[src/rtl/pe_array_sched_pkg.sv]
// Shared definitions for the PE array layer scheduler.
// State encoding and default geometry shared with the array top.
package pe_array_sched_pkg;

  localparam int CH_W_DEF      = 8;
  localparam int POS_W_DEF     = 10;
  localparam int ARRAY_LAT_DEF = 2;

  typedef enum logic [2:0] {
    ST_IDLE,
    ST_LOAD_W,
    ST_WAIT_W,
    ST_STREAM,
    ST_DRAIN,
    ST_READOUT,
    ST_FINISH
  } state_e;

  // Bits needed to count 0..n-1 (at least one bit).
  function automatic int cnt_w(input int n);
    return (n < 2) ? 1 : $clog2(n);
  endfunction

endpackage

[src/rtl/pe_array_sched_pipe.sv]
// Valid/address delay line matching the PE array latency.
// Bubbles shift through as {0, 0} so write strobes stay aligned to beats.
module pe_valid_pipe #(
  parameter int DEPTH = 2,
  parameter int W     = 10
) (
  input  logic         clk_in,
  input  logic         rst_in,
  input  logic         vld_in,
  input  logic [W-1:0] addr_in,
  output logic         vld_out,
  output logic [W-1:0] addr_out
);

  logic [DEPTH-1:0] vld_q;
  logic [W-1:0]     addr_q [DEPTH];

  // Shift one stage per cycle, cleared asynchronously by reset.
  always_ff @(posedge clk_in or posedge rst_in) begin
    if (rst_in) begin
      vld_q <= '0;
      for (int i = 0; i < DEPTH; i++) begin
        addr_q[i] <= '0;
      end
    end else begin
      vld_q[0]  <= vld_in;
      addr_q[0] <= addr_in;
      for (int i = 1; i < DEPTH; i++) begin
        vld_q[i]  <= vld_q[i-1];
        addr_q[i] <= addr_q[i-1];
      end
    end
  end

  assign vld_out  = vld_q[DEPTH-1];
  assign addr_out = addr_q[DEPTH-1];

endmodule

[src/rtl/pe_array_sched.sv]
// Layer scheduler: weight load, activation stream, psum routing
// through the accumulator buffer, and final per-position readout.
module pe_array_sched
  import pe_array_sched_pkg::*;
#(
  parameter int CH_W      = CH_W_DEF,
  parameter int POS_W     = POS_W_DEF,
  parameter int ARRAY_LAT = ARRAY_LAT_DEF
) (
  input  logic             clk_in,
  input  logic             rst_in,
  input  logic             start_in,
  input  logic [CH_W-1:0]  num_ich_in,
  input  logic [POS_W-1:0] num_pos_in,
  output logic             busy_out,
  output logic             done_out,
  output logic             wgt_rd_en_out,
  output logic [CH_W-1:0]  wgt_rd_addr_out,
  output logic             wgt_load_out,
  input  logic             act_valid_in,
  output logic             act_ready_out,
  output logic             act_load_out,
  output logic             psum_sel_out,
  output logic             acc_rd_en_out,
  output logic [POS_W-1:0] acc_rd_addr_out,
  output logic             acc_wr_en_out,
  output logic [POS_W-1:0] acc_wr_addr_out,
  output logic             out_valid_out,
  input  logic             out_ready_in,
  output logic [POS_W-1:0] out_pos_out,
  output logic             out_last_out
);

  localparam int DW = cnt_w(ARRAY_LAT);
  localparam logic [DW-1:0] DLAST = DW'(ARRAY_LAT - 1);

  state_e           state_q;
  logic [CH_W-1:0]  num_ich_q;
  logic [POS_W-1:0] num_pos_q;
  logic [CH_W-1:0]  ch_q;
  logic [POS_W-1:0] pos_q;
  logic [DW-1:0]    dcnt_q;

  logic             beat;
  logic             pos_end;
  logic             ch_end;
  logic [POS_W-1:0] pos_nxt;
  logic [POS_W-1:0] push_addr;

  assign pos_nxt = pos_q + POS_W'(1);
  assign pos_end = (pos_nxt == num_pos_q);
  assign ch_end  = ((ch_q + CH_W'(1)) == num_ich_q);
  assign beat    = (state_q == ST_STREAM) & act_valid_in;

  assign push_addr = beat ? pos_q : '0;

  // Layer sequencing: state, latched counts and pass/position counters.
  always_ff @(posedge clk_in or posedge rst_in) begin
    if (rst_in) begin
      state_q   <= ST_IDLE;
      num_ich_q <= '0;
      num_pos_q <= '0;
      ch_q      <= '0;
      pos_q     <= '0;
      dcnt_q    <= '0;
    end else begin
      unique case (state_q)
        ST_IDLE: begin
          if (start_in) begin
            num_ich_q <= num_ich_in;
            num_pos_q <= num_pos_in;
            ch_q      <= '0;
            pos_q     <= '0;
            if (num_ich_in == '0 || num_pos_in == '0) begin
              state_q <= ST_FINISH;
            end else begin
              state_q <= ST_LOAD_W;
            end
          end
        end
        ST_LOAD_W: state_q <= ST_WAIT_W;
        ST_WAIT_W: state_q <= ST_STREAM;
        ST_STREAM: begin
          if (act_valid_in) begin
            pos_q <= pos_nxt;
            if (pos_end) begin
              dcnt_q  <= '0;
              state_q <= ST_DRAIN;
            end
          end
        end
        ST_DRAIN: begin
          if (dcnt_q == DLAST) begin
            pos_q <= '0;
            if (ch_end) begin
              state_q <= ST_READOUT;
            end else begin
              ch_q    <= ch_q + CH_W'(1);
              state_q <= ST_LOAD_W;
            end
          end else begin
            dcnt_q <= dcnt_q + DW'(1);
          end
        end
        ST_READOUT: begin
          if (out_ready_in) begin
            pos_q <= pos_nxt;
            if (pos_end) begin
              state_q <= ST_FINISH;
            end
          end
        end
        ST_FINISH: state_q <= ST_IDLE;
        default:   state_q <= ST_IDLE;
      endcase
    end
  end

  // Strobe decode from state, counters and the activation handshake.
  always_comb begin
    busy_out        = (state_q != ST_IDLE);
    done_out        = 1'b0;
    wgt_rd_en_out   = 1'b0;
    wgt_rd_addr_out = '0;
    wgt_load_out    = 1'b0;
    act_ready_out   = 1'b0;
    psum_sel_out    = 1'b0;
    acc_rd_en_out   = 1'b0;
    acc_rd_addr_out = '0;
    out_valid_out   = 1'b0;
    out_pos_out     = '0;
    out_last_out    = 1'b0;
    unique case (state_q)
      ST_LOAD_W: begin
        wgt_rd_en_out   = 1'b1;
        wgt_rd_addr_out = ch_q;
      end
      ST_WAIT_W: wgt_load_out = 1'b1;
      ST_STREAM: begin
        act_ready_out = 1'b1;
        if (act_valid_in) begin
          acc_rd_en_out   = 1'b1;
          acc_rd_addr_out = pos_q;
          psum_sel_out    = (ch_q != '0);
        end
      end
      ST_READOUT: begin
        out_valid_out   = 1'b1;
        out_pos_out     = pos_q;
        out_last_out    = pos_end;
        acc_rd_en_out   = 1'b1;
        acc_rd_addr_out = pos_q;
      end
      ST_FINISH: done_out = 1'b1;
      default: ;
    endcase
  end

  assign act_load_out = beat;

  pe_valid_pipe #(
    .DEPTH (ARRAY_LAT),
    .W     (POS_W)
  ) u_pipe (
    .clk_in   (clk_in),
    .rst_in   (rst_in),
    .vld_in   (beat),
    .addr_in  (push_addr),
    .vld_out  (acc_wr_en_out),
    .addr_out (acc_wr_addr_out)
  );

endmodule

[config.mk]
export PLATFORM = ihp-sg13g2
export DESIGN_NAME = pe_array_sched
export DESIGN_NICKNAME = d
export VERILOG_FILES = /design/src/rtl/pe_array_sched_pkg.sv /design/src/rtl/pe_array_sched_pipe.sv /design/src/rtl/pe_array_sched.sv
export SDC_FILE = /design/constraint.sdc
export NUM_CORES = 1
export LEC_CHECK = 0
export CAP_MARGIN = 20
export CORE_AREA = 22 22 141 144
export CTS_CLUSTER_SIZE = 5
export DETAILED_ROUTE_END_ITERATION = 8
export DIE_AREA = 0 0 163 166
export DONT_BUFFER_PORTS = 1
export SLEW_MARGIN = 10
export SYNTH_ARGS = -nofsm -noshare
export SYNTH_HDL_FRONTEND = slang
export SYNTH_HIERARCHICAL = 1
export SYNTH_SLANG_ARGS = --single-unit
[constraint.sdc]
create_clock -name clk_in -period 1.6 [get_ports clk_in]
set_input_delay 0.08 -clock clk_in [delete_from_list [all_inputs] [get_ports clk_in]]
set_output_delay 0.08 -clock clk_in [all_outputs]
set_load 0.02 [all_outputs]
; ---- Yosys cells after proc, flatten, opt, wreduce, memory -nomap -nowiden
; Index checks and enable logic that the tools add are counted.
[classes]
n_addsub = 3
eq_ne = 15
mux = 37
n_bitwise = 1
reduce_logical = 14
[ops]
columns = cell, n
row1 = $mux W10, 7
row2 = $pmux W10 S4, 1
row3 = $mux W8, 4
row4 = $mux W3, 8
row5 = $pmux W10 S2, 1
row6 = $pmux W3 S6, 1
row7 = $pmux W8 S2, 1
row8 = $ne A2 B2 Y1 const B, 7
row9 = $mux W1, 12
row10 = $add A10 B1 Y10 const B, 1
row11 = $eq A10 B10 Y1, 1
row12 = $logic_not A10 Y1, 1
row13 = $eq A3 B3 Y1 const B, 3
row14 = $add A8 B1 Y8 const B, 1
row15 = $eq A8 B8 Y1, 1
row16 = $logic_not A8 Y1, 1
row17 = $reduce_bool A8 Y1, 1
row18 = $eq A3 B2 Y1 const B, 2
row19 = $reduce_and A6 Y1, 1
row20 = $reduce_and A5 Y1, 1
row21 = $pmux W1 S2, 2
row22 = $reduce_and A4 Y1, 1
row23 = $reduce_bool A2 Y1, 2
row24 = $reduce_bool A4 Y1, 1
row25 = 8 further kinds, 8
[totals]
regBits = 62
in_bits = 23
output_inout_bits = 49

; ---- Depth between registers and ports, before layout
; Gate-level depths: netlist (run 1).
[depth]
word_depth = 5
ltp_mapped = 9
mapped_depth_nobuf = 7

; ---- Hierarchy
; Netlist (run 1), hierarchy kept.
[by_module_without_submodules]
columns = mod, n_inst, cells_each, area_each_um2
row1 = pe_array_sched, 1, 342, 5105.4
row2 = pe_valid_pipe, 1, 33, 1157.6

; ---- Worst setup path before layout (run 1)
; Ideal clock, no wire load.
[synth_timing]
path_kind = register to register
from = reg pos_q[1]
to = reg state_q[1]
setup_ps = 138
t_arrival_ps = 1255
required_ps = 1462
path_slack_ps = 206
path_stages_with_launch = 8
n_path_buf = 1
synth_period_minus_slack_ps = 1394
cell_sequence = dfrbpq_1 -> nand3_1 -> buf_2 -> nor2_1 -> mux2_1 -> a221oi_1 -> nand4_1 -> a221oi_1
[synth_via]
elab_chain_len = 4
word_cells_on_any_way = 5
cone_classes = 1 x add/sub / 3 x eq/ne / 1 x reduce/logical
[synth_lines]
columns = element, line
row1 = start: declaration, pe_array_sched.sv:41  ; logic [POS_W-1:0] pos_q;
row2 = start signal: assignment, pe_array_sched.sv:85  ; pos_q <= pos_nxt;
row3 = start signal: assignment, pe_array_sched.sv:107  ; pos_q <= pos_nxt;
row4 = $add A10 B1 Y10 *, pe_array_sched.sv:50  ; assign pos_nxt = pos_q + POS_W'(1);
row5 = $eq A10 B10 Y1 *, pe_array_sched.sv:51  ; assign pos_end = (pos_nxt == num_pos_q);
row6 = $ne A2 B2 Y1 (no source line), -
row7 = $reduce_and A6 Y1 (no source line) *, -
row8 = end signal: assignment, pe_array_sched.sv:60  ; state_q <= ST_IDLE;
row9 = end signal: assignment, pe_array_sched.sv:75  ; state_q <= ST_FINISH;
row10 = end signal: assignment, pe_array_sched.sv:77  ; state_q <= ST_LOAD_W;
row11 = end: declaration, pe_array_sched.sv:37  ; state_e state_q;
; Every way passes the cells marked *; elsewhere a longest branch is shown, timed or not.
; A chain may end at the register's enable or synchronous reset.

; ---- Worst setup path after layout (run 1)
[layout_timing]
from = reg pos_q[5]
to = out out_last_out
[layout_via]
elab_chain_len = 3
[layout_lines]
columns = element, line
row1 = $add A10 B1 Y10, pe_array_sched.sv:50
row2 = $eq A10 B10 Y1, pe_array_sched.sv:51
row3 = $mux W1, pe_array_sched.sv:133  ; unique case (state_q)
row4 = end: declaration, pe_array_sched.sv:31  ; output logic out_last_out
; Every way passes these cells.

==> results of run 1 <==
[per-layer routing]
metal | part of all wire (%) | vias up | GRT usage (%)
Metal1 | - | 1484 | -
Metal2 | 49 | 1299 | 15.6
Metal3 | 48 | 93 | 10.9
Metal4 | 3.4 | 6 | 0.132
Metal5 | 0.19 | - | 0
[critical path: stages (launching register included)]
cell and delay, ns:
dfrbpq_1 0.18, nand4_1 0.18, nor2_2 0.13, mux2_1 0.19, a221oi_1 0.24, nand3_1 0.16, nor2_1 0.08, buf_2 0.12
[sequential cells by signal (all words and copies together) (netlist names), 2 cells and up]
register and cells:
pos_q 10, ch_q 8, u_pipe/addr_out 10, state_q 3
u_pipe/vld_q 2, u_pipe/addr_q 10, num_pos_q 10, num_ich_q 8
[cell type report]
type                    count  area, um^2
fillers                   811        7060
flip-flops and latches     62        3040
repair buffers             87         856
multi-input cells         264        2870
inverters                  21         116
clock buffers              17         392
clock inverters             2        10.9
[where the power goes]
group	internal, W	switching [W]
clock network	0.000755	0.000427
registers	0.00267	0.000255
logic	0.000806	0.00104
[timing repair]
action,in CTS,in global routing
hold buffers,22,0
setup buffers,8,4
pin swaps,5,7
setup endpoints to repair,1,20
endpoints found under the hold margin,26,0
resized for setup,4,3
[path summary, 6_finish.rpt]
| check | end | slack, ns | cells past startpoint |
|---|---|---|---|
| setup reg to reg | state_q[2]$_DFFE_PP0P_ | 0.06 | 8 |
| setup / recovery | out_last_out | -0.1 | 7 |
| max in group asynchronous | u_pipe/addr_out[1]$_DFF_PP0_ | 0.97 | 3 |
| hold reg to reg | u_pipe/addr_out[4]$_DFF_PP0_ | 0.19 | 0 |
| min in group asynchronous | pos_q[1]$_DFFE_PP0P_ | 0.05 | 1 |
| hold / removal | state_q[0]$_DFFE_PP0P_ | 0.02 | 3 |
[cells by family (layout without fill, tap and decap cells)]
kind of cell | after synthesis | in the layout
XOR/XNOR | 18 | 18
AO/OA/AOI/OAI | 67 | 67
multiplexers | 30 | 30
flip-flops | 62 | 62
buffers and inverters | 49 | 127
AND/OR/NAND/NOR | 149 | 149
[through the flow]
step | area [um^2] | total power, W | TNS, ns
2_1_floorplan | 6260 | 0.00426 | 0
3_3_place_gp | 6440 | 0.00469 | 0
3_5_place_dp | 6440 | 0.00472 | 0
4_1_cts | 7280 | 0.00597 | -0.0989
5_1_grt | 7280 | 0.00628 | -1.62
6_report | 7280 | 0.00595 | -0.157
[placed cells by master, fill, tap and decap left out, drive strengths merged, types with 5 or more instances in the layout]
master and count:
buf 82, dfrbpq 62, mux2 30, and2 29
nor2 26, nand2 25, a21oi 25, inv 23
dlygate4sd3 22, o21ai 13, a21o 13, nor3 13
xnor2 12, nor2b 10, nor4 10, a22oi 9
or2 9, nand3 8, a221oi 7, xor2 6
nand2b 5
==> key figures, run 1 <==
Run status
  – Status: finished with violations
  – Failing checks: fanout limit, setup timing

Clock tree
  – Clock sink count: 62
  – TritonCTS clock tree: done
  – Clock root cell: buf_4
  – Clk buf depth: 2
  – H-tree depth: 4
  – Worst-skew pair later-pin latency: around 0.33 ns
  – Num CTS Buffers: 17
  – Clock transition at path regs: around 0.03 ns

Routing
  – DRT Wirelength: about 13,000 um
  – Metal4 routed WL: about 440 um
  – Drt drc: 0
  – Metal3 wire length: 6130 um
  – WL/cell: around 28 um
  – Wl on Metal2: between 6000 and 7000 um
  – Total number of vias: approximately 2,900
  – Via-to-Cell Ratio: between 6 and 7
  – DRT antenna net count: 0
  – DRT iter0 DRCs: around 200
  – 1st-pass router iterations: 4

Timing
  – Relative slew slack: a little under nine tenths
  – Max-fanout violation count: 1
  – Finish-stage setup viols: 5
  – Final hold violations: 0
  – Unrepaired setup endpoints after global routing: yes
  – Hold WS: 0.0234 ns
  – Worst Tran Pin Value: ~0.36 ns
  – Fmax: 0.589 GHz
  – Fin crit period: roughly 1.7 ns
  – Clock Skew: ~0.01 ns
  – Setup ws final: -0.0978 ns
  – Max Slew Vio Count: 0
  – Period utilization: 106%

Floorplan
  – Starting Density: 43.7%
  – Die footprint: 27,100 um^2
  – CORE AREA: about 14,000 um^2
  – Chip Width: approximately 160 um
  – Tap Count: 0
  – Num ports: about 70
  – Cell row count: 32
  – Die Height: roughly 170 um

Synth
  – Synth unique cells: 34
  – Gate Count Post-Synth: 375
  – XOR/XNOR share of the synthesized area: under 10%
  – Mux cell area share after synthesis: 8.69%
  – Largest family of logic cells by synthesized area: simple AND/OR/NAND/NOR gates
  – Count leader, synth: dfrbpq_1
  – Simple-gate portion of the synthesized area: 21.3%
  – Post-synth top area cell: dfrbpq_1
  – Compound-Gate Fraction of Synth Area: between 10% and 20%
  – Syn Std Cell Area: about 6300 um^2
  – Largest cells by area after synthesis: dfrbpq_1, mux2_1, and2_1
  – Synth Net Count: roughly 400
  – Yosys synthesis warning count: 4
  – Flops & latches, synth: 62
  – Top FF cell, synth: dfrbpq_1
  – Sequential area share after synthesis: around 48%
  – Commonest cells post-synth: dfrbpq_1, mux2_1, and2_1
  – Mean Syn Cell Area: 16.7 um^2
  – Top-area cell type share of the netlist area: between 40 and 50%

Global route
  – First-pass GRT wire length: 19,900 um
  – Initial antenna violation count: 0
  – Number of global-route vias before repair: 2,964
  – Largest net degree at the start of global routing: 17
  – Total GRT Usage: 6.54%
  – Remaining global-route overflow: 0

Worst setup path
  – Max FO, Critical Path: 3
  – CP Class: register to output pin
  – Required time worst endpoint: about 1.5 ns
  – Startpoint Class: register
  – Worst r2r src: pos_q[5]$_DFFE_PP0P_
  – Worst Setup End Kind: output pin
  – Critical Path Start: pos_q[5]$_DFFE_PP0P_
  – WP data arrival: 1.62 ns

Placed design
  – Placed insts: approximately 410
  – # port buffers: 0
  – DP HPWL: 9830 um
  – GP Congestion: around 0.51
  – Dpl ws: ~0.10 ns

Power
  – Leak: between 400 and 500 nW
  – IR drop worst, VDD: between 10 and 15 mV
  – Pwr/cell area: slightly above 800 nW/um^2

Layout
  – # nets final: about 480
  – Area delta synth->final: 16.3%
  – Antenna Diode Count: 0
  – Post-Layout Cell Count: approximately 450
  – Fraction of layout instances using a drive strength above 1: 8.17%
  – Final core utilization: 50.8%

Min path
  – HP Start: start_in
  – Worst min path class: input pin to register

Flow run
  – Maxcap violations: 0
Note: power is estimated with default switching activity, not from simulation.
==> run 2: changes to the inputs <==
--- a/config.mk
+++ b/config.mk
@@ -6,13 +6,13 @@
 export NUM_CORES = 1
 export LEC_CHECK = 0
 export CAP_MARGIN = 20
-export CORE_AREA = 22 22 141 144
+export CORE_AREA = 22 22 131 134
 export CTS_CLUSTER_SIZE = 5
 export DETAILED_ROUTE_END_ITERATION = 8
-export DIE_AREA = 0 0 163 166
+export DIE_AREA = 0 0 153 156
 export DONT_BUFFER_PORTS = 1
+export PLACE_DENSITY = 0.72
 export SLEW_MARGIN = 10
 export SYNTH_ARGS = -nofsm -noshare
 export SYNTH_HDL_FRONTEND = slang
-export SYNTH_HIERARCHICAL = 1
 export SYNTH_SLANG_ARGS = --single-unit
==> run 2 against run 1 <==
The flow still finishes with violations (fanout limit, setup timing). Via count is 1.3% lower. Worst hold slack worse by 0.0036 ns. Combinational power is 18% lower. Die area is 12% lower. Setup slack better by 0.069 ns. Count of clock-buffer cells in the layout stayed put. Core utilization is 10 points higher. Clock skew is 0.0061 ns lower. Fmax is 4.3% higher. Critical path type unchanged. Critical endpoint unchanged.
==> key figures, run 2 <==
Global route
  – Initial antenna violation count: 0 (unchanged)
  – Total GRT Usage: 7.35% (was 6.54%)
  – Number of global-route vias before repair: 2,888 (was 2,964)
  – First-pass GRT wire length: 19,500 um (was 19,900 um)
  – Largest net degree at the start of global routing: 17 (unchanged)
  – Remaining global-route overflow: 0 (unchanged)

Clock tree
  – Clock transition at path regs: 0.03 ns (about the same)
  – Worst-skew pair later-pin latency: 0.33 ns (about the same)
  – Num CTS Buffers: 17 (unchanged)
  – Clk buf depth: 2 (unchanged)
  – Clock root cell: buf_4 (unchanged)
  – TritonCTS clock tree: done (unchanged)
  – H-tree depth: 4 (unchanged)
  – Clock sink count: 62 (unchanged)

Timing
  – Unrepaired setup endpoints after global routing: yes (unchanged)
  – Period utilization: 102% (was 106%)
  – Final hold violations: 0 (unchanged)
  – Relative slew slack: 86.7% (was 85.7%)
  – Fmax: 0.614 GHz (was 0.589 GHz)
  – Max Slew Vio Count: 0 (unchanged)
  – Clock Skew: 0.00379 ns (was 0.00991 ns)
  – Fin crit period: 1.63 ns (was 1.70 ns)
  – Setup ws final: -0.0284 ns (was -0.0978 ns)
  – Finish-stage setup viols: 1 (was 5)
  – Max-fanout violation count: 1 (unchanged)
  – Worst Tran Pin Value: 0.332 ns (was 0.358 ns)
  – Setup TNS: -0.0284 ns (was -0.157 ns)

Worst setup path
  – Startpoint Class: register (unchanged)
  – R2R setup slack: 0.05 ns (was 0.06 ns)
  – Required time worst endpoint: 1.52 ns (about the same)
  – WP data arrival: 1.55 ns (was 1.62 ns)
  – Worst r2r src: pos_q[2]$_DFFE_PP0P_ (was pos_q[5]$_DFFE_PP0P_)
  – Max FO, Critical Path: 6 (was 3)
  – CP Class: register to output pin (unchanged)
  – Critical Path Start: pos_q[2]$_DFFE_PP0P_ (was pos_q[5]$_DFFE_PP0P_)
  – Worst Setup End Kind: output pin (unchanged)
  – FF-to-FF End: state_q[1]$_DFFE_PP0P_ (was state_q[2]$_DFFE_PP0P_)
  – R2R cell count: 9 (was 8)
  – Critical Path End: out_last_out (unchanged)

Layout
  – # nets final: 477 (was 476)
  – Register Area: 3050 um^2 (was 3040 um^2)
  – Area delta synth->final: 14.5% (was 16.3%)
  – Commonest non-fill, non-tap cell in the layout: buf_1 (was dfrbpq_1)
  – Most frequent cells in the layout: buf_1, dfrbpq_1, o21ai_1 (was dfrbpq_1, buf_1, mux2_1)
  – Antenna Diode Count: 0 (unchanged)
  – Fillers: 588 (was 811)
  – Fraction of layout instances using a drive strength above 1: 11.5% (was 8.17%)
  – Area taken by multi-input logic gates: 2820 um^2 (was 2870 um^2)
  – Post-Layout Cell Count: 454 (was 453)

Floorplan
  – Starting Density: 53.5% (was 43.7%)
  – Tap Count: 0 (unchanged)
  – CORE AREA: 11,900 um^2 (was 14,300 um^2)
  – Die Height: 156 um (was 166 um)
  – Chip Width: 153 um (was 163 um)
  – Cell row count: 29 (was 32)
  – Num ports: 72 (unchanged)
  – Die footprint: 23,900 um^2 (was 27,100 um^2)

Power
  – Logic pwr share: 27.4% (was 31.0%)
  – IR drop worst, VDD: 8.06 mV (was 12.0 mV)
  – Sequential share of power: 51.5% (was 49.1%)
  – Sw frac: 26.5% (was 28.9%)
  – Sw Pwr: 0.00147 W (was 0.00172 W)
  – Leak: 339 nW (was 484 nW)
  – Internal: 0.00408 W (was 0.00423 W)
  – Pwr/cell area: 762 nW/um^2 (was 818 nW/um^2)
  – Power share of the clock group: 21.1% (was 19.8%)

Routing
  – Wl on Metal2: 6830 um (was 6210 um)
  – DRT antenna net count: 0 (unchanged)
  – Total number of vias: 2,845 (was 2,882)
  – Drt drc: 0 (unchanged)
  – DRT iter0 DRCs: 112 (was 198)
  – DRT Wirelength: 12,400 um (was 12,800 um)
  – Via-to-Cell Ratio: 6.27 (was 6.36)
  – Metal3 wire length: 4990 um (was 6130 um)
  – Metal4 routed WL: 568 um (was 435 um)
  – 1st-pass router iterations: 4 (unchanged)
  – WL/cell: 27.3 um (was 28.3 um)

Placed design
  – # port buffers: 0 (unchanged)
  – DP HPWL: 9310 um (was 9830 um)
  – Placed insts: 398 (was 405)
  – GP Congestion: 0.579 (was 0.514)

Synth
  – Top-area cell type share of the netlist area: 47.7% (was 48.5%)
  – Sequential area share after synthesis: 47.7% (was 48.5%)
  – Mean Syn Cell Area: 16.8 um^2 (was 16.7 um^2)
  – Flops & latches, synth: 62 (unchanged)
  – Synth Net Count: 401 (was 398)
  – Synth unique cells: 38 (was 34)
  – Gate Count Post-Synth: 378 (was 375)
  – Post-synth top area cell: dfrbpq_1 (unchanged)
  – Syn Std Cell Area: 6360 um^2 (was 6260 um^2)
  – Count leader, synth: dfrbpq_1 (unchanged)
  – Commonest cells post-synth: dfrbpq_1, o21ai_1, nor2_1 (was dfrbpq_1, mux2_1, and2_1)
  – Largest cells by area after synthesis: dfrbpq_1, mux2_1, o21ai_1 (was dfrbpq_1, mux2_1, and2_1)
  – Yosys synthesis warning count: 1 (was 4)
  – Top FF cell, synth: dfrbpq_1 (unchanged)

Run status
  – Failing checks: fanout limit, setup timing (unchanged)
  – Status: finished with violations (unchanged)

Min path
  – Worst min path class: input pin to register (unchanged)

Flow run
  – Maxcap violations: 0 (unchanged)
run 2: through the flow:
step	instance area (um^2)	power (W)	hold slack, ns	worst slack, ns	util, %
after global routing	7290	0.00586	-0.00164	-0.134	61.3
after CTS	7190	0.00553	0.00788	-0.0362	60.5
final	7290	0.00555	0.0198	-0.0284	61.3
after floorplan	6360	0.00404	0.184	0.191	-
after global placement	6380	0.00426	0.184	0.102	53.6
after detailed placement	6380	0.00430	0.184	-0.00236	53.6
run 2: cell type report:
class,instances,area share (%)
Clock buffer,17,5.38
Multi-Input combinational cell,265,38.6
Sequential cell,62,41.9
Clock inverter,2,0.149
Inverter,17,1.74
Timing Repair Buffer,91,12.2
run 2: worst min path at each step:
stage	slack, ns	cells after the start	end	start
after global routing	-0.002	2	num_pos_q[8]$_DFFE_PP0P_	start_in
after global placement	0.18	0	u_pipe.addr_out[6]$_DFF_PP0_	u_pipe.addr_q[16]$_DFF_PP0_
after detailed placement	0.18	0	u_pipe.addr_out[1]$_DFF_PP0_	u_pipe.addr_q[11]$_DFF_PP0_
final	0.02	2	num_pos_q[7]$_DFFE_PP0P_	start_in
after CTS	0.008	2	num_pos_q[7]$_DFFE_PP0P_	start_in
after floorplan	0.18	0	u_pipe.addr_out[0]$_DFF_PP0_	u_pipe.addr_q[10]$_DFF_PP0_
run 2: critical path, cell delays in order, from the launching register on:
cell,delay (ns)
dfrbpq_2,0.21
buf_1,0.08
xnor2_1,0.14
mux2_1,0.20
o21ai_1,0.10
and4_1,0.18
nand3_1,0.13
nor2_2,0.08
buf_2,0.11
run 2: power by group through the flow:
stage          Combinational [W]  Clock [W]  Sequential, W
6_report                 0.00152    0.00117        0.00286
5_1_grt                  0.00167    0.00127        0.00291
4_1_cts                  0.00147    0.00120        0.00286
3_5_place_dp             0.00143          0        0.00287
3_3_place_gp             0.00139          0        0.00287
2_1_floorplan            0.00128          0        0.00276
run 2: logic make-up (layout without fill, tap and decap cells):
kind of cell / after synthesis / after routing / share of synthesized area (%)
xor gates and xnor gates: 12 / 12 / 2.74
muxes: 26 / 26 / 7.44
buffers and inverters: 51 / 127 / 8.38
AOI/OAI and AO/OA: 63 / 63 / 9.86
DFF: 62 / 62 / 47.7
and+or+nand+nor: 164 / 164 / 23.9
run 2: timing repair:
action | in CTS | in global routing
setup endpoints to repair | 13 | 23
endpoints found under the hold margin | 20 | 0
hold buffers | 21 | 0
pin swaps | 5 | 5
setup buffers | 7 | 10
gates resized for setup | 5 | 12
gates cloned | 0 | 0
run 2: per-layer routing:
layer | share of wire [%] | track usage (%)
Metal5 | 0 | 0
Metal3 | 40 | 10.6
Metal2 | 55 | 20.1
Metal4 | 4.6 | 0
==> run 3: changes to the inputs <==
--- a/config.mk
+++ b/config.mk
@@ -11,6 +11,7 @@
 export DETAILED_ROUTE_END_ITERATION = 8
 export DIE_AREA = 0 0 153 156
 export DONT_BUFFER_PORTS = 1
+export HOLD_SLACK_MARGIN = 0.06
 export PLACE_DENSITY = 0.72
 export SLEW_MARGIN = 10
 export SYNTH_ARGS = -nofsm -noshare
==> run 3 against run 2 <==
Global-route usage about the same. The run still ends with fanout limit, setup timing unresolved. Fmax decreased by 0.66%. Clock power about the same. Sequential share of layout area decreased by 0.28 points. Die area unchanged. Clock skew increased by 0.0027 ns. Critical path depth unchanged. Count of clock-buffer cells in the layout unchanged. Routed wire length increased by 0.51%. Highest routed layer unchanged.
==> key figures, run 3 (synthesis gave the netlist of run 2 again) <==
Floorplan
  – Die Height: 156 um (unchanged)
  – CORE AREA: 11,900 um^2 (unchanged)
  – Starting Density: 53.5% (unchanged)
  – Tap Count: 0 (unchanged)
  – Die footprint: 23,900 um^2 (unchanged)
  – Num ports: 72 (unchanged)
  – Chip Width: 153 um (unchanged)
  – Cell row count: 29 (unchanged)

Worst setup path
  – Max FO, Critical Path: 6 (unchanged)
  – Worst r2r src: pos_q[2]$_DFFE_PP0P_ (unchanged)
  – R2R cell count: 9 (unchanged)
  – Required time worst endpoint: 1.52 ns (about the same)
  – Worst Setup End Kind: output pin (unchanged)
  – R2R setup slack: 0.04 ns (was 0.05 ns)
  – Startpoint Class: register (unchanged)
  – FF-to-FF End: state_q[1]$_DFFE_PP0P_ (unchanged)
  – CP Class: register to output pin (unchanged)
  – WP data arrival: 1.56 ns (was 1.55 ns)

Placed design
  – Placed insts: 398 (unchanged)
  – Dpl ws: -0.00236 ns (unchanged)
  – Placed instance area: 6380 um^2 (unchanged)
  – DP HPWL: 9310 um (unchanged)
  – # port buffers: 0 (unchanged)
  – GP Congestion: 0.579 (unchanged)

Clock tree
  – Clock root cell: buf_4 (unchanged)
  – TritonCTS clock tree: done (unchanged)
  – Num CTS Buffers: 17 (unchanged)
  – Clock sink count: 62 (unchanged)
  – Worst-skew pair later-pin latency: 0.33 ns (about the same)
  – Clk buf depth: 2 (unchanged)
  – Clock transition at path regs: 0.03 ns (about the same)
  – H-tree depth: 4 (unchanged)

Timing
  – Max Slew Vio Count: 0 (unchanged)
  – Period utilization: 102% (about the same)
  – Relative slew slack: 86.7% (about the same)
  – Final hold violations: 0 (unchanged)
  – Max-fanout violation count: 1 (unchanged)
  – Worst Tran Pin Value: 0.332 ns (about the same)
  – Clock Skew: 0.00651 ns (was 0.00379 ns)
  – Unrepaired setup endpoints after global routing: yes (unchanged)
  – Finish-stage setup viols: 1 (unchanged)
  – Setup ws final: -0.0393 ns (was -0.0284 ns)
  – Fin crit period: 1.64 ns (was 1.63 ns)
  – Fmax: 0.610 GHz (was 0.614 GHz)

Layout
  – Commonest non-fill, non-tap cell in the layout: buf_1 (unchanged)
  – Post-route cell area: 7340 um^2 (was 7290 um^2)
  – # nets final: 480 (was 477)
  – Most frequent cells in the layout: buf_1, dfrbpq_1, o21ai_1 (unchanged)
  – Area delta synth->final: 15.3% (was 14.5%)
  – Final core utilization: 61.7% (was 61.3%)
  – Post-Layout Cell Count: 457 (was 454)
  – Fillers: 589 (was 588)
  – Fraction of layout instances using a drive strength above 1: 11.4% (was 11.5%)
  – Antenna Diode Count: 0 (unchanged)

Power
  – Leak: 336 nW (was 339 nW)
  – Power, Total: 0.00559 W (was 0.00555 W)
  – Internal: 0.00411 W (was 0.00408 W)
  – Sw frac: 26.5% (about the same)
  – Logic pwr share: 27.8% (was 27.4%)
  – Sequential share of power: 51.1% (was 51.5%)
  – Pwr/cell area: 763 nW/um^2 (was 762 nW/um^2)
  – Power share of the clock group: 21.0% (was 21.1%)
  – Sw Pwr: 0.00148 W (was 0.00147 W)
  – IR drop worst, VDD: 8.07 mV (was 8.06 mV)

Min path
  – Worst Hold Endpoint: state_q[2]$_DFFE_PP0P_ (was num_pos_q[7]$_DFFE_PP0P_)
  – Hold path depth: 4 (was 2)
  – HP Start: act_valid_in (was start_in)
  – Worst min path class: input pin to register (unchanged)

Routing
  – Metal4 routed WL: 336 um (was 568 um)
  – Via-to-Cell Ratio: 6.24 (was 6.27)
  – Wl on Metal2: 7070 um (was 6830 um)
  – WL/cell: 27.2 um (was 27.3 um)
  – Total number of vias: 2,853 (was 2,845)
  – Metal3 wire length: 5040 um (was 4990 um)
  – Drt drc: 0 (unchanged)
  – DRT antenna net count: 0 (unchanged)
  – DRT iter0 DRCs: 123 (was 112)
  – Top Metal Used: Metal4 (unchanged)
  – 1st-pass router iterations: 4 (unchanged)
  – DRT Wirelength: 12,400 um (about the same)

Global route
  – Total GRT Usage: 7.37% (was 7.35%)
  – Remaining global-route overflow: 0 (unchanged)
  – Largest net degree at the start of global routing: 17 (unchanged)
  – Initial antenna violation count: 0 (unchanged)
  – Number of global-route vias before repair: 2,896 (was 2,888)
  – First-pass GRT wire length: 19,600 um (was 19,500 um)

Run status
  – Status: finished with violations (unchanged)
  – Failing checks: fanout limit, setup timing (unchanged)

Flow run
  – Maxcap violations: 0 (unchanged)
## run 3: cell count changes in the layout (fill, tap and decap cells not counted), sizes merged
| cell | change |
|---|---|
| dlygate4sd3 | +3 |
## run 3: final cells by class
type                       instances  area, um^2  area share [%]
multi-input combinational        265        2820            38.4
clock buffer                      17         392            5.34
sequential                        62        3050            41.6
timing repair buffer              94         940            12.8
clock inverter                     2        10.9           0.148
inverter                          17         127            1.73
## run 3: worst max-delay path by stage
stage	start	end	slack [ns]	depth (start not counted)
after floorplan	pos_q[2]$_DFFE_PP0P_	state_q[1]$_DFFE_PP0P_	0.19	9
after detailed placement	pos_q[2]$_DFFE_PP0P_	state_q[1]$_DFFE_PP0P_	-0.002	7
after global routing	pos_q[2]$_DFFE_PP0P_	out_last_out	-0.13	8
after global placement	pos_q[2]$_DFFE_PP0P_	state_q[1]$_DFFE_PP0P_	0.10	7
final	pos_q[2]$_DFFE_PP0P_	out_last_out	-0.04	8
after CTS	pos_q[2]$_DFFE_PP0P_	out_last_out	-0.04	7
## run 3: timing repair
item / 4_1_cts / 5_1_grt
hold endpoints to repair: 35 / 0
pin swaps: 5 / 5
hold buffers: 24 / 0
setup endpoints to repair: 13 / 23
gates cloned: 0 / 0
resized for setup: 5 / 12
setup buffers: 7 / 10
## run 3: critical path, cell delays in order (launching register included)
cell and delay (ns):
dfrbpq_2 0.21, buf_1 0.08, xnor2_1 0.14, mux2_1 0.20, o21ai_1 0.10, and4_1 0.18, nand3_1 0.14, nor2_2 0.08
buf_2 0.11
## run 3: power by group through the flow
| stage | Clock [W] | Sequential (W) | Combinational [W] |
|---|---|---|---|
| 4_1_cts | 0.00120 | 0.00286 | 0.00151 |
| 3_3_place_gp | 0 | 0.00287 | 0.00139 |
| 3_5_place_dp | 0 | 0.00287 | 0.00143 |
| 5_1_grt | 0.00127 | 0.00291 | 0.00171 |
| 6_report | 0.00118 | 0.00286 | 0.00156 |
| 2_1_floorplan | 0 | 0.00276 | 0.00128 |
## run 3: per-layer routing
| layer | global-route usage (%) | vias to the layer above |
|---|---|---|
| Metal1 | - | 1504 |
| Metal2 | 20.2 | 1285 |
| Metal3 | 10.6 | 64 |
| Metal4 | 0 | 0 |
| Metal5 | 0 | - |
## run 3: stage by stage
step                hold slack [ns]  setup TNS, ns
detailed placement            0.184       -0.00236
floorplan                     0.184              0
CTS                          0.0851        -0.0362
global route                  0.101         -0.191
global placement              0.184              0
finish                       0.0920        -0.0393
